**src/rtl/boot_rom_pkg.sv**
```systemverilog
// Shared types and constants for the boot ROM arbiter: FSM states, port IDs, ROM geometry.
package boot_rom_pkg;

   typedef enum logic [1:0] {
      StIdle,
      StIssue,
      StWait,
      StResp
   } state_e;

   localparam logic PortI = 1'b0;
   localparam logic PortD = 1'b1;

   localparam int unsigned RomAw       = 10;
   localparam int unsigned RomWinBytes = 4096;
   localparam int unsigned RomPageLsb  = $clog2(RomWinBytes);

endpackage

```
**src/rtl/rr_arb2.sv**
```systemverilog
// Two-way round-robin grant: on contention the port not granted last wins.
module rr_arb2
   import boot_rom_pkg::*;
(
   input  logic [1:0] req,
   input  logic       last,
   output logic [1:0] grant
);

   always_comb begin
      grant = req;
      if (req == 2'b11) begin
         grant = (last == PortD) ? 2'b01 : 2'b10;
      end
   end

endmodule

```
**src/rtl/boot_rom_arbiter.sv**
```systemverilog
// Arbitrates instruction and data read ports onto a single synchronous boot ROM,
// one access outstanding at a time.
module boot_rom_arbiter
   import boot_rom_pkg::*;
#(
   parameter logic [31:0] BASE_ADDR = 32'h0000_0000,
   parameter int unsigned AW        = RomAw
) (
   input  logic          clk,
   input  logic          reset,

   input  logic          i_req_valid,
   output logic          i_req_ready,
   input  logic [31:0]   i_req_addr,
   output logic          i_rsp_valid,
   input  logic          i_rsp_ready,
   output logic [31:0]   i_rsp_data,
   output logic          i_rsp_err,

   input  logic          d_req_valid,
   output logic          d_req_ready,
   input  logic [31:0]   d_req_addr,
   output logic          d_rsp_valid,
   input  logic          d_rsp_ready,
   output logic [31:0]   d_rsp_data,
   output logic          d_rsp_err,

   output logic          rom_ce,
   output logic          rom_oce,
   output logic          rom_reset,
   output logic [AW-1:0] rom_ad,
   input  logic [31:0]   rom_dout
);

   state_e        state_q, state_d;
   logic          last_q;
   logic          gnt_q;
   logic [AW-1:0] rom_ad_q;
   logic [31:0]   data_q;
   logic          err_q;

   logic [1:0]    grant;
   logic [31:0]   sel_addr;
   logic          sel_legal;
   logic          accept;
   logic          rsp_ready_sel;

   rr_arb2 u_rr_arb2 (
      .req   ({d_req_valid, i_req_valid}),
      .last  (last_q),
      .grant (grant)
   );

   // Requests are only accepted from IDLE, and never while reset is asserted.
   always_comb begin
      sel_addr      = grant[1] ? d_req_addr : i_req_addr;
      sel_legal     = (sel_addr[1:0] == 2'b00) &&
                      (sel_addr[31:RomPageLsb] == BASE_ADDR[31:RomPageLsb]);
      accept        = (state_q == StIdle) && !reset && (grant != 2'b00);
      rsp_ready_sel = (gnt_q == PortD) ? d_rsp_ready : i_rsp_ready;

      state_d = state_q;
      case (state_q)
         StIdle:  if (accept) state_d = sel_legal ? StIssue : StResp;
         StIssue: state_d = StWait;
         StWait:  state_d = StResp;
         StResp:  if (rsp_ready_sel) state_d = StIdle;
         default: state_d = StIdle;
      endcase

      i_req_ready = accept && grant[0];
      d_req_ready = accept && grant[1];
      i_rsp_valid = (state_q == StResp) && (gnt_q == PortI);
      d_rsp_valid = (state_q == StResp) && (gnt_q == PortD);
      rom_ce      = (state_q == StIssue);
   end

   always_ff @(posedge clk or posedge reset) begin
      if (reset) begin
         state_q  <= StIdle;
         last_q   <= PortD;
         gnt_q    <= PortI;
         rom_ad_q <= '0;
         data_q   <= '0;
         err_q    <= 1'b0;
      end else begin
         state_q <= state_d;
         if (accept) begin
            gnt_q    <= grant[1];
            last_q   <= grant[1];
            rom_ad_q <= sel_addr[AW+1:2];
            if (!sel_legal) begin
               data_q <= '0;
               err_q  <= 1'b1;
            end
         end
         if (state_q == StWait) begin
            data_q <= rom_dout;
            err_q  <= 1'b0;
         end
      end
   end

   assign rom_oce    = 1'b1;
   assign rom_reset  = reset;
   assign rom_ad     = rom_ad_q;
   assign i_rsp_data = data_q;
   assign d_rsp_data = data_q;
   assign i_rsp_err  = err_q;
   assign d_rsp_err  = err_q;

endmodule

```
**config.mk**
```make
export PLATFORM = ihp-sg13g2
export DESIGN_NAME = boot_rom_arbiter
export DESIGN_NICKNAME = d
export VERILOG_FILES = /design/src/rtl/boot_rom_pkg.sv /design/src/rtl/rr_arb2.sv /design/src/rtl/boot_rom_arbiter.sv
export SDC_FILE = /design/constraint.sdc
export NUM_CORES = 1
export LEC_CHECK = 0
export ABC_AREA = 1
export BUFFER_PORTS_ARGS = -buffer_cell sg13g2_buf_4
export CAP_MARGIN = 10
export CORE_MARGIN = 25
export CORE_UTILIZATION = 44
export DETAILED_ROUTE_END_ITERATION = 8
export MAX_ROUTING_LAYER = Metal4
export PLACE_DENSITY = 0.82
export SYNTH_ARGS = -nofsm -noshare
export SYNTH_HDL_FRONTEND = slang
export SYNTH_SLANG_ARGS = --single-unit
```
**constraint.sdc**
```tcl
create_clock -name clk -period 1.85 [get_ports clk]
set_input_delay 0.4625 -clock clk [delete_from_list [all_inputs] [get_ports clk]]
set_output_delay 0.4625 -clock clk [all_outputs]
set_load 0.03 [all_outputs]
```
Word level (Yosys, flattened, before mapping)
Cells that the tools add are included.
Storage, ports and cells
  register bits: 47
  input bits: 102
  word-level logic and storage cells: 43
Operators by class
  equality and inequality tests: 7
  mux-type cells: 14
  bitwise operators: 1
  reduce and logical (&&, ||, !) cells: 15
Operators by type and width (count)
  two-way mux 32 bit: 4
  logical NOT 20 bit: 1
  two-way mux 2 bit: 5
  one-hot mux 2 bit (4 select lines): 1
  logical AND 1 bit: 7
  == test 2 bit (second input constant): 3
  logical NOT 2 bit: 2
  two-way mux 1 bit: 4
  inequality test 2 bit (second input constant): 2
  AND reduction 2 bit: 2
  nonzero test 2 bit: 2
  == test 2 x 1 -> 1 bit (second input constant): 1
  inequality test 2 x 1 -> 1 bit (second input constant): 1
  logical NOT 1 bit: 1
  NOT 1 bit: 1

Longest topological paths before layout
Gate-level depths: netlist of run 1.
  depth in word-level cells: 8
  mapped depth: 11
  mapped depth without buffers: 10

Hierarchy
Synthesis of run 1 repeated with hierarchy kept, for this count alone.
Second synthesis, totals
  cell total of the unflattened synthesis: 315
  area, all modules: 4481.5 µm²
Modules (own cells, without submodules)
  boot_rom_arbiter: times used 1, cells an instance 310, area an instance 4423.5 µm²
  rr_arb2: times used 1, cells an instance 5, area an instance 58.1 µm²

Least setup slack after synthesis of run 1
OpenSTA, ideal clock, no wires.
  path type: in2out
  from: input port reset
  to: output port i_req_ready
  arrival time: 1.151 ns
  required time: 1.387 ns
  path slack: 0.236 ns
  cell stages on the path: 6
  cell sequence: inv_4 > o21ai_1 > inv_1 > nand2_2 > nor2_2 > buf_2
Between the ends
  word-level cells in the longest chain between the ends: 4
Ends and longest elaborated chain
  start, declared: RTL line boot_rom_arbiter.sv:10  | input logic reset,
  logical NOT 1 bit (no line)
  logical AND 1 bit (2 in series): RTL line boot_rom_arbiter.sv:59  | accept = (state_q == StIdle) && !reset && (grant != 2'b00);
  logical AND 1 bit: RTL line boot_rom_arbiter.sv:71  | i_req_ready = accept && grant[0];
  end, declared: RTL line boot_rom_arbiter.sv:13  | output logic i_req_ready,
No other way between the ends.

Worst setup path after layout of run 1
  from: input port reset
  to: output port d_req_ready
Between the ends
  word-level cells in the longest chain between the ends: 4
Ends and longest elaborated chain
  logical NOT 1 bit (no line)
  logical AND 1 bit (2 in series): RTL line boot_rom_arbiter.sv:59
  logical AND 1 bit: RTL line boot_rom_arbiter.sv:72  | d_req_ready = accept && grant[1];
  end, declared: RTL line boot_rom_arbiter.sv:21  | output logic d_req_ready,
No other way between the ends.

==> out/metrics.cfg, run 1 <==
[clocking]
cts_setup_buffers = 0
post_cts_resized = 0
clockRootBuffer = buf_4
cts_max_level = 3
clk_pin_slew_worst_paths_ps = 40
holdBufCountCts = 0
cts_tree = done
clock_latency_ps = 230
cts_sinks = 47
cts_buffers = 9
cts_buffer_depth = 2

[drt]
final_antenna_net_count = 0
viasPerCell = 5.04
wl_metal4_um = 147
routed-wl-metal3_mm = 6.09
via_count = 2453
dr.pass1.iters = 6
routedWlPerCell_um = 28.8
wl_metal2_mm = 7.78
wirelength_mm = 14.0
initialDrtViolationCount = 141
remaining_drc_errors = 0

[floorplan]
ios = 185
die_area_mm2 = 0.0228
die_w_um = 151
die_h_um = 151
coreArea_mm2 = 0.00986
tapCellCount = 0
row_count = 26
initial_utilization_pct = 45.6

[place]
gp_congestion = 0.746
place_area_mm2 = 0.00693
portBuffers = 183
place_inst = 477
hpwl_mm = 12.6

[power_and_ir_drop]
power_density_mw_per_mm2 = 729
p_total_mw = 5.16
ir_worst_vdd_uv = 5780
static-leakage-power_nw = 233

[timing]
fmax_mhz = 638
finalCritPeriodShare_pct = 84.7
tightestPinTransition_ps = 236
fin_crit_ps = 1570
maxSlewHeadroom_pct = 90.6
drv_fanout = 0
drv_slew = 0
setup_tns_ps = 0
final_hold_viol_count = 0
rsz0062_at_grt = false
setup_viol = 0
fin_skew_ps = 4.15

[synthesis]
synth_warnings = 1
yosysUniqueCellTypes = 24
avgSynthCellArea_um2 = 14.2
ys_ff_latch = 47
ys_top_cells_by_count = nand2_1 (109), dfrbpq_1 (47), nand3_1 (46)
synth_top_area_cell = dfrbpq_1
ys.flop_type = dfrbpq_1
yosysMostFrequentCell = nand2_1
synth_area_leaders = dfrbpq_1 (51%), nand2_1 (18%), nand3_1 (9.3%)
ys_seq_area_share_pct = 51.2
synthesis.area_mm2 = 0.00450
synth_cells = 316
synth_fp_nets = 418
synth_top_area_share_pct = 51.2

[worst_hold_path]
hold_path_class = register to register

[setup_path]
critPathLaunchType = input port
critPathKind = input port to output port
slowest_delay_ps = 160
cpMostUsedCell = buf_4
crit_path_max_fanout = 7
slowest_stage = buf_4
crit_chain = buf_4, inv_4, o21ai_1, inv_1, nand2_2, nor2b_2, buf_4
endpoint_kind = output port
arrival_ps = 1100
required_ps = 1390

[layout]
fin_area_mm2 = 0.00707
layout-drive-gt1-share_pct = 43.7
fillers = 502
multi_input_area_mm2 = 0.00163
antenna_cells = 0
fin_util_pct = 71.7
seq_area_mm2 = 0.00230
num-nets-final = 590
area_growth_pct = 57.1
final_cells = 487

[global_routing]
grt_pass1_vias = 2674
antenna_found_initial = 0
grt-ovfl-total = 0
grt_util_all_layers_pct = 11.8
grt_max_degree = 9
grt_pass1_wl_mm = 20.4

[status]
outcome = finished clean

[job]
max-cap-violations = 0

[area by class of cell]
| type | count | area share [%] |
|---|---|---|
| sequential | 47 | 32.6 |
| multi-input combinational | 201 | 23.0 |
| timing repair buffer | 209 | 40.7 |
| tie | 1 | 0.103 |
| clock buffer | 9 | 1.85 |
| clock inverter | 1 | 0.0770 |
| inverter | 19 | 1.69 |
[worst max-delay path: cells and delay by family]
| family | cells | cell delay [ps] |
|---|---|---|
| simple gates | 2 | 240 |
| compound gates | 1 | 80 |
| buf+inv | 4 | 320 |
[worst paths after layout]
check | startpoint | to | slack [ps] | cells past startpoint
setup / recovery | reset | d_req_ready | 280 | 7
hold / removal | last_q | last_q | 310 | 2
setup reg to reg | state_q[0] | d_rsp_data[22] | 480 | 9
hold reg to reg | last_q | last_q | 310 | 2
max in group asynchronous | reset | d_rsp_data[8] | 650 | 5
min in group asynchronous | reset | rom_ad[4] | 440 | 2
[layer usage]
layer / global-route usage, % / vias to the layer above / share of wire [%]
Metal5: - / - / 0
Metal2: 22.0 / 1090 / 55
Metal1: - / 1342 / -
Metal3: 13.1 / 21 / 43
Metal4: 0 / 0 / 1.0
[flip-flops by register name (all words and copies together) (netlist names)]
register	flops
d_rsp_err	1
d_rsp_data	32
rom_ad	10
gnt_q	1
last_q	1
state_q	2
[metrics by stage]
stage / hold WS (ps) / worst slack, ps
floorplan: 281 / 236
global placement: 297 / 270
detailed placement: 304 / 134
CTS: 316 / 279
global route: 344 / 180
finish: 312 / 283
[kinds of logic (layout without fill, tap and decap cells)]
kind of cell | Yosys count | count (layout) | synth area share (%)
compound gates | 7 | 7 | 1.61
buf+inv | 67 | 238 | 12.5
flops | 47 | 47 | 51.2
other cells | 1 | 1 | 0.161
simple gates | 194 | 194 | 34.5
[cell usage in the layout, fill, tap and decap left out, drive strengths merged]
cell    count
o21ai       2
nor2b       2
nand2b      5
nor3        2
inv        20
dfrbpq     47
a21oi       3
tiehi       1
buf       218
nor2       26
nand3      46
nand2     112
or2         1
a22oi       2
[power breakdown]
part	total [mW]	switching, mW	internal, mW
registers	2.28	0.243	2.04
logic	2.49	1.40	1.09
clock network	0.387	0.207	0.180
No activity file was read; power rests on OpenSTA's default activity.
==> inputs of run 2 (changes only) <==
clock period = 1.6 ns   (was 1.85 ns; I/O delays follow)
==> run 2 against run 1 <==
Combinational power rose by 16%. Critical path type unchanged. Wire length rose by 0.51%. First-iteration DRC count rose by 5.7%.
==> out/metrics.cfg, run 2 (synthesized netlist as in run 1, its figures left out) <==
[floorplan]
tapCellCount = 0  ; unchanged
initial_utilization_pct = 45.6  ; unchanged
die_w_um = 151  ; unchanged
coreArea_mm2 = 0.00986  ; unchanged
ios = 185  ; unchanged
row_count = 26  ; unchanged
die_area_mm2 = 0.0228  ; unchanged
die_h_um = 151  ; unchanged

[global_routing]
grt-ovfl-total = 0  ; unchanged
antenna_found_initial = 0  ; unchanged
grt_max_degree = 9  ; unchanged
grt_pass1_vias = 2670  ; was 2,674
grt_use_metal3_pct = 12.5  ; was 13.1%
grt_util_metal4_pct = 0  ; unchanged
grt_pass1_wl_mm = 20.2  ; was 20.4 mm
metal2_usage_pct = 22.3  ; was 22.0%
grt_util_all_layers_pct = 11.7  ; was 11.8%
busiest_layer = Metal2  ; unchanged

[timing]
fmax_mhz = 689
finalCritPeriodShare_pct = 90.7
final_hold_viol_count = 0  ; unchanged
maxSlewHeadroom_pct = 90.6  ; about the same
setup_tns_ps = 0  ; unchanged
tightestPinTransition_ps = 236  ; about the same
fin_skew_ps = 3.72  ; was 4.15 ps
setup_viol = 0  ; unchanged
rsz0062_at_grt = false  ; unchanged
drv_fanout = 0  ; unchanged
drv_slew = 0  ; unchanged
fin_crit_ps = 1450

[layout]
layout-drive-gt1-share_pct = 43.0  ; was 43.7%
area_growth_pct = 56.5  ; was 57.1%
seq_area_mm2 = 0.00230  ; unchanged
fillers = 466  ; was 502
final_cell_mix = buf_4 (192), nand2_1 (109), dfrbpq_1 (47)  ; unchanged
largest_reg_flops = 32  ; unchanged
multi_input_area_mm2 = 0.00163  ; unchanged
antenna_cells = 0  ; unchanged
layout_commonest_cell = buf_4  ; unchanged
num-nets-final = 591  ; was 590

[drt]
routedWlPerCell_um = 28.9  ; was 28.8 µm
dr.pass1.iters = 4  ; was 6
remaining_drc_errors = 0  ; unchanged
initialDrtViolationCount = 149  ; was 141
viasPerCell = 5.01  ; was 5.04
wirelength_mm = 14.1  ; was 14.0 mm
via_count = 2446  ; was 2,453
final_antenna_net_count = 0  ; unchanged

[power_and_ir_drop]
ir_worst_vdd_uv = 12600  ; was 5780 µV
power_density_mw_per_mm2 = 846  ; was 729 mW/mm²
p_switching_mw = 2.15  ; was 1.85 mW
clkPwrFrac_pct = 7.6  ; was 7.5%
pwr-share-seq_pct = 44.1  ; was 44.2%
netSwitchingFraction_pct = 36.1  ; was 35.9%
p_total_mw = 5.96  ; was 5.16 mW
p_int_mw = 3.81  ; was 3.30 mW
comb_power_share_pct = 48.3  ; about the same
static-leakage-power_nw = 240  ; was 233 nW

[clocking]
cts_sinks = 47  ; unchanged
clock_latency_ps = 230  ; about the same
cts_buffer_depth = 2  ; unchanged
cts_setup_buffers = 0  ; unchanged
post_cts_resized = 0  ; unchanged
clk_pin_slew_worst_paths_ps = 40  ; about the same
cts_max_level = 3  ; unchanged
holdBufCountCts = 0  ; unchanged
clockRootBuffer = buf_4  ; unchanged
cts_buffers = 9  ; unchanged
cts_tree = done  ; unchanged

[job]
max-cap-violations = 0  ; unchanged

[setup_path]
endpoint_kind = output port  ; unchanged
critPathKind = input port to output port  ; unchanged
crit_path_max_fanout = 7  ; unchanged
required_ps = 1200  ; was 1390 ps
arrival_ps = 1050  ; was 1100 ps
critPathLaunchType = input port  ; unchanged

[place]
hpwl_mm = 12.5  ; was 12.6 mm
portBuffers = 183  ; unchanged
gp_congestion = 0.743  ; was 0.746

[status]
outcome = finished clean  ; unchanged

[worst_hold_path]
hold_path_class = register to register  ; unchanged

run 2: stage by stage:
| step | area (µm²) | instances | util (%) | hold slack (ps) | worst slack, ps |
|---|---|---|---|---|---|
| after floorplan | 4500 | 316 | - | 281 | 111 |
| after global placement | 6910 | 478 | 70.1 | 296 | 189 |
| after detailed placement | 6910 | 478 | 70.1 | 303 | 118 |
| after CTS | 7040 | 488 | 71.4 | 317 | 130 |
| after global routing | 7040 | 488 | 71.4 | 312 | 51.3 |
| final | 7040 | 488 | 71.4 | 315 | 148 |
run 2: power by group through the flow:
stage / combinational, mW / clock (mW) / sequential [mW]
after global placement: 2.86 / 0 / 2.63
after floorplan: 1.22 / 0 / 2.99
final: 2.88 / 0.456 / 2.63
after CTS: 2.92 / 0.466 / 2.63
after global routing: 3.08 / 0.512 / 2.69
after detailed placement: 2.92 / 0 / 2.65
run 2: path summary, 6_finish.rpt:
| path | startpoint | end | slack, ps | cells after the start |
|---|---|---|---|---|
| worst max-delay path | reset | d_req_ready | 150 | 7 |
| worst min-delay path | d_rsp_data[26] | d_rsp_data[26] | 310 | 2 |
| worst max register to register | state_q[0] | d_rsp_data[21] | 430 | 7 |
| worst min register to register | d_rsp_data[26] | d_rsp_data[26] | 310 | 2 |
| max in group asynchronous | reset | d_rsp_data[2] | 470 | 5 |
| min in group asynchronous | reset | rom_ad[4] | 390 | 2 |
run 2: layout make-up:
type                    instances  area share [%]
repair buffers                210            40.5
flip-flops and latches         47            32.7
multi-input cells             201            23.1
clock buffers                   9            1.85
inverters                      19            1.70
tie cells                       1           0.103
clock inverters                 1          0.0773
run 2: per-layer routing:
| metal | up-vias | share of wire, % | routed length [µm] |
|---|---|---|---|
| Metal5 | - | 0 | 0 |
| Metal4 | 0 | 0.75 | 105 |
| Metal3 | 27 | 43 | 6040 |
| Metal2 | 1087 | 56 | 7950 |
| Metal1 | 1332 | - | - |
run 2: critical path, cell delays in order:
cell     delay (ps)
buf_4            70
inv_4            40
o21ai_1          70
inv_1            50
nand2_2         110
nor2b_2         150
buf_4           160
==> inputs of run 3 (changes only) <==
RECOVER_POWER = 50   (was not set)
SETUP_SLACK_MARGIN = 0.5   (was not set)
clock period = 1.5 ns   (was 1.6 ns; I/O delays follow)
==> run 3 against run 2 <==
Via count up 5.1%. First-iteration DRC count down 40%. Non-clock buffer count is 25 higher. Design area grew 3.3%. Setup slack better by 42 ps. Largest cell class unchanged. Largest power group unchanged. Highest routed layer unchanged.
==> out/metrics.cfg, run 3 (synthesized netlist as in run 1, its figures left out) <==
[status]
outcome = finished clean  ; unchanged

[clocking]
cts_buffer_depth = 2  ; unchanged
clockRootBuffer = buf_4  ; unchanged
cts_sinks = 47  ; unchanged
clk_pin_slew_worst_paths_ps = 50  ; was 40 ps
cts_buffers = 9  ; unchanged
holdBufCountCts = 0  ; unchanged
cts_tree = done  ; unchanged
clock_latency_ps = 230  ; about the same
cts_max_level = 3  ; unchanged

[global_routing]
antenna_found_initial = 0  ; unchanged
grt_pass1_wl_mm = 20.9  ; was 20.2 mm
grt_pass1_vias = 2766  ; was 2,670
grt-ovfl-total = 0  ; unchanged
grt_max_degree = 9  ; unchanged
grt_util_all_layers_pct = 12.2  ; was 11.7%

[place]
hpwl_mm = 12.4  ; was 12.5 mm
place_area_mm2 = 0.00695  ; was 0.00691 mm²
post-place-ws_ps = 69.6  ; was 118 ps
portBuffers = 183  ; unchanged
gp_congestion = 0.735  ; was 0.743

[floorplan]
tapCellCount = 0  ; unchanged
die_h_um = 151  ; unchanged
die_w_um = 151  ; unchanged
die_area_mm2 = 0.0228  ; unchanged
row_count = 26  ; unchanged
initial_utilization_pct = 45.6  ; unchanged
coreArea_mm2 = 0.00986  ; unchanged
ios = 185  ; unchanged

[layout]
multi_input_area_mm2 = 0.00165  ; was 0.00163 mm²
area_growth_pct = 61.7  ; was 56.5%
seq_area_mm2 = 0.00232  ; was 0.00230 mm²
layout_commonest_cell = buf_4  ; unchanged
fillers = 447  ; was 466
fin_util_pct = 73.8  ; was 71.4%
largest_reg_flops = 32  ; unchanged
num-nets-final = 616  ; was 591
fin_area_mm2 = 0.00727  ; was 0.00704 mm²
final_cell_mix = buf_4 (150), nand2_1 (105), buf_1 (73)  ; was buf_4 (192), nand2_1 (109), dfrbpq_1 (47)
antenna_cells = 0  ; unchanged
layout-drive-gt1-share_pct = 40.4  ; was 43.0%

[timing]
setup_tns_ps = 0  ; unchanged
fin_skew_ps = 2.97  ; was 3.72 ps
tightestPinTransition_ps = 227  ; was 236 ps
final_hold_viol_count = 0  ; unchanged
rsz0062_at_grt = true  ; was false
drv_slew = 0  ; unchanged
drv_fanout = 0  ; unchanged
finalCritPeriodShare_pct = 87.3
worst_slack_ps = 190  ; was 148 ps
setup_viol = 0  ; unchanged
maxSlewHeadroom_pct = 90.9  ; was 90.6%
fin_crit_ps = 1310
fmax_mhz = 763

[setup_path]
required_ps = 1120  ; was 1200 ps
critPathKind = input port to output port  ; unchanged
endpoint_kind = output port  ; unchanged
arrival_ps = 930  ; was 1050 ps
reg2reg_slack_ps = 420  ; was 430 ps
critPathLaunchType = input port  ; unchanged
crit_path_max_fanout = 4  ; was 7

[drt]
initialDrtViolationCount = 89  ; was 149
final_antenna_net_count = 0  ; unchanged
wirelength_mm = 14.7  ; was 14.1 mm
top_layer = Metal4  ; unchanged
remaining_drc_errors = 0  ; unchanged
routedWlPerCell_um = 28.7  ; was 28.9 µm
routed-wl-metal3_mm = 6.36  ; was 6.04 mm
viasPerCell = 5.01  ; about the same
via_count = 2570  ; was 2,446
dr.pass1.iters = 4  ; unchanged
wl_metal2_mm = 8.06  ; was 7.95 mm
wl_metal4_um = 330  ; was 105 µm

[power_and_ir_drop]
power_density_mw_per_mm2 = 859  ; was 846 mW/mm²
static-leakage-power_nw = 233  ; was 240 nW
ir_worst_vdd_uv = 27800  ; was 12,600 µV
p_total_mw = 6.25  ; was 5.96 mW

[job]
max-cap-violations = 0  ; unchanged

[worst_hold_path]
hold_path_class = register to register  ; unchanged

## run 3: cell types whose count changed in the layout (fill, tap and decap cells not counted), moves of 2 or more
cell	delta
nand2_2	+4
dfrbpq_1	-10
buf_1	+46
nor2_1	-3
buf_4	-42
buf_2	+7
nand2_1	-4
buf_8	+12
dfrbpq_2	+10
buf_16	+2
nor2_2	+3
## run 3: final cells by class
class                   count  share of cell area [%]
flip-flops and latches     47                    31.9
clock buffers               9                    1.80
tie cells                   1                  0.0998
multi-input cells         201                    22.7
inverters                  19                    2.00
clock inverters             1                  0.0748
repair buffers            235                    41.4
## run 3: through the flow
stage | hold WS, ps | instances
after CTS | 297 | 505
after global routing | 289 | 513
after detailed placement | 300 | 479
after global placement | 299 | 479
after floorplan | 277 | 316
final | 304 | 513
## run 3: final timing paths
path                             endpoint           start  cells after the start
min in group asynchronous  d_rsp_data[19]           reset                      3
max reg2reg                     rom_ad[7]          last_q                      9
min                        d_rsp_data[13]  d_rsp_data[13]                      2
min reg2reg                d_rsp_data[13]  d_rsp_data[13]                      2
max                           d_req_ready           reset                      8
max in group asynchronous   d_rsp_data[1]           reset                      6
## run 3: where the power goes
| part | switching [mW] | internal [mW] | total (mW) |
|---|---|---|---|
| logic | 1.77 | 1.19 | 2.96 |
| clock network | 0.259 | 0.222 | 0.482 |
| registers | 0.276 | 2.53 | 2.81 |
| total | 2.30 | 3.94 | 6.25 |
## run 3: worst max-delay path, stage by stage
cell	delay, ps
buf_16	60
inv_16	20
o21ai_1	60
buf_1	100
inv_2	40
nand2_2	70
nor2b_2	100
buf_8	110
## run 3: layer usage
metal	global-route usage, %	vias to the layer above
Metal5	-	-
Metal3	13.5	39
Metal1	-	1384
Metal4	0	0
Metal2	22.7	1147
## run 3: repair_timing
action / in CTS / in global routing
gates cloned: 0 / 0
setup buffers: 16 / 8
setup endpoints to repair: 57 / 72
gates resized for setup: 24 / 32
pin swaps: 2 / 2
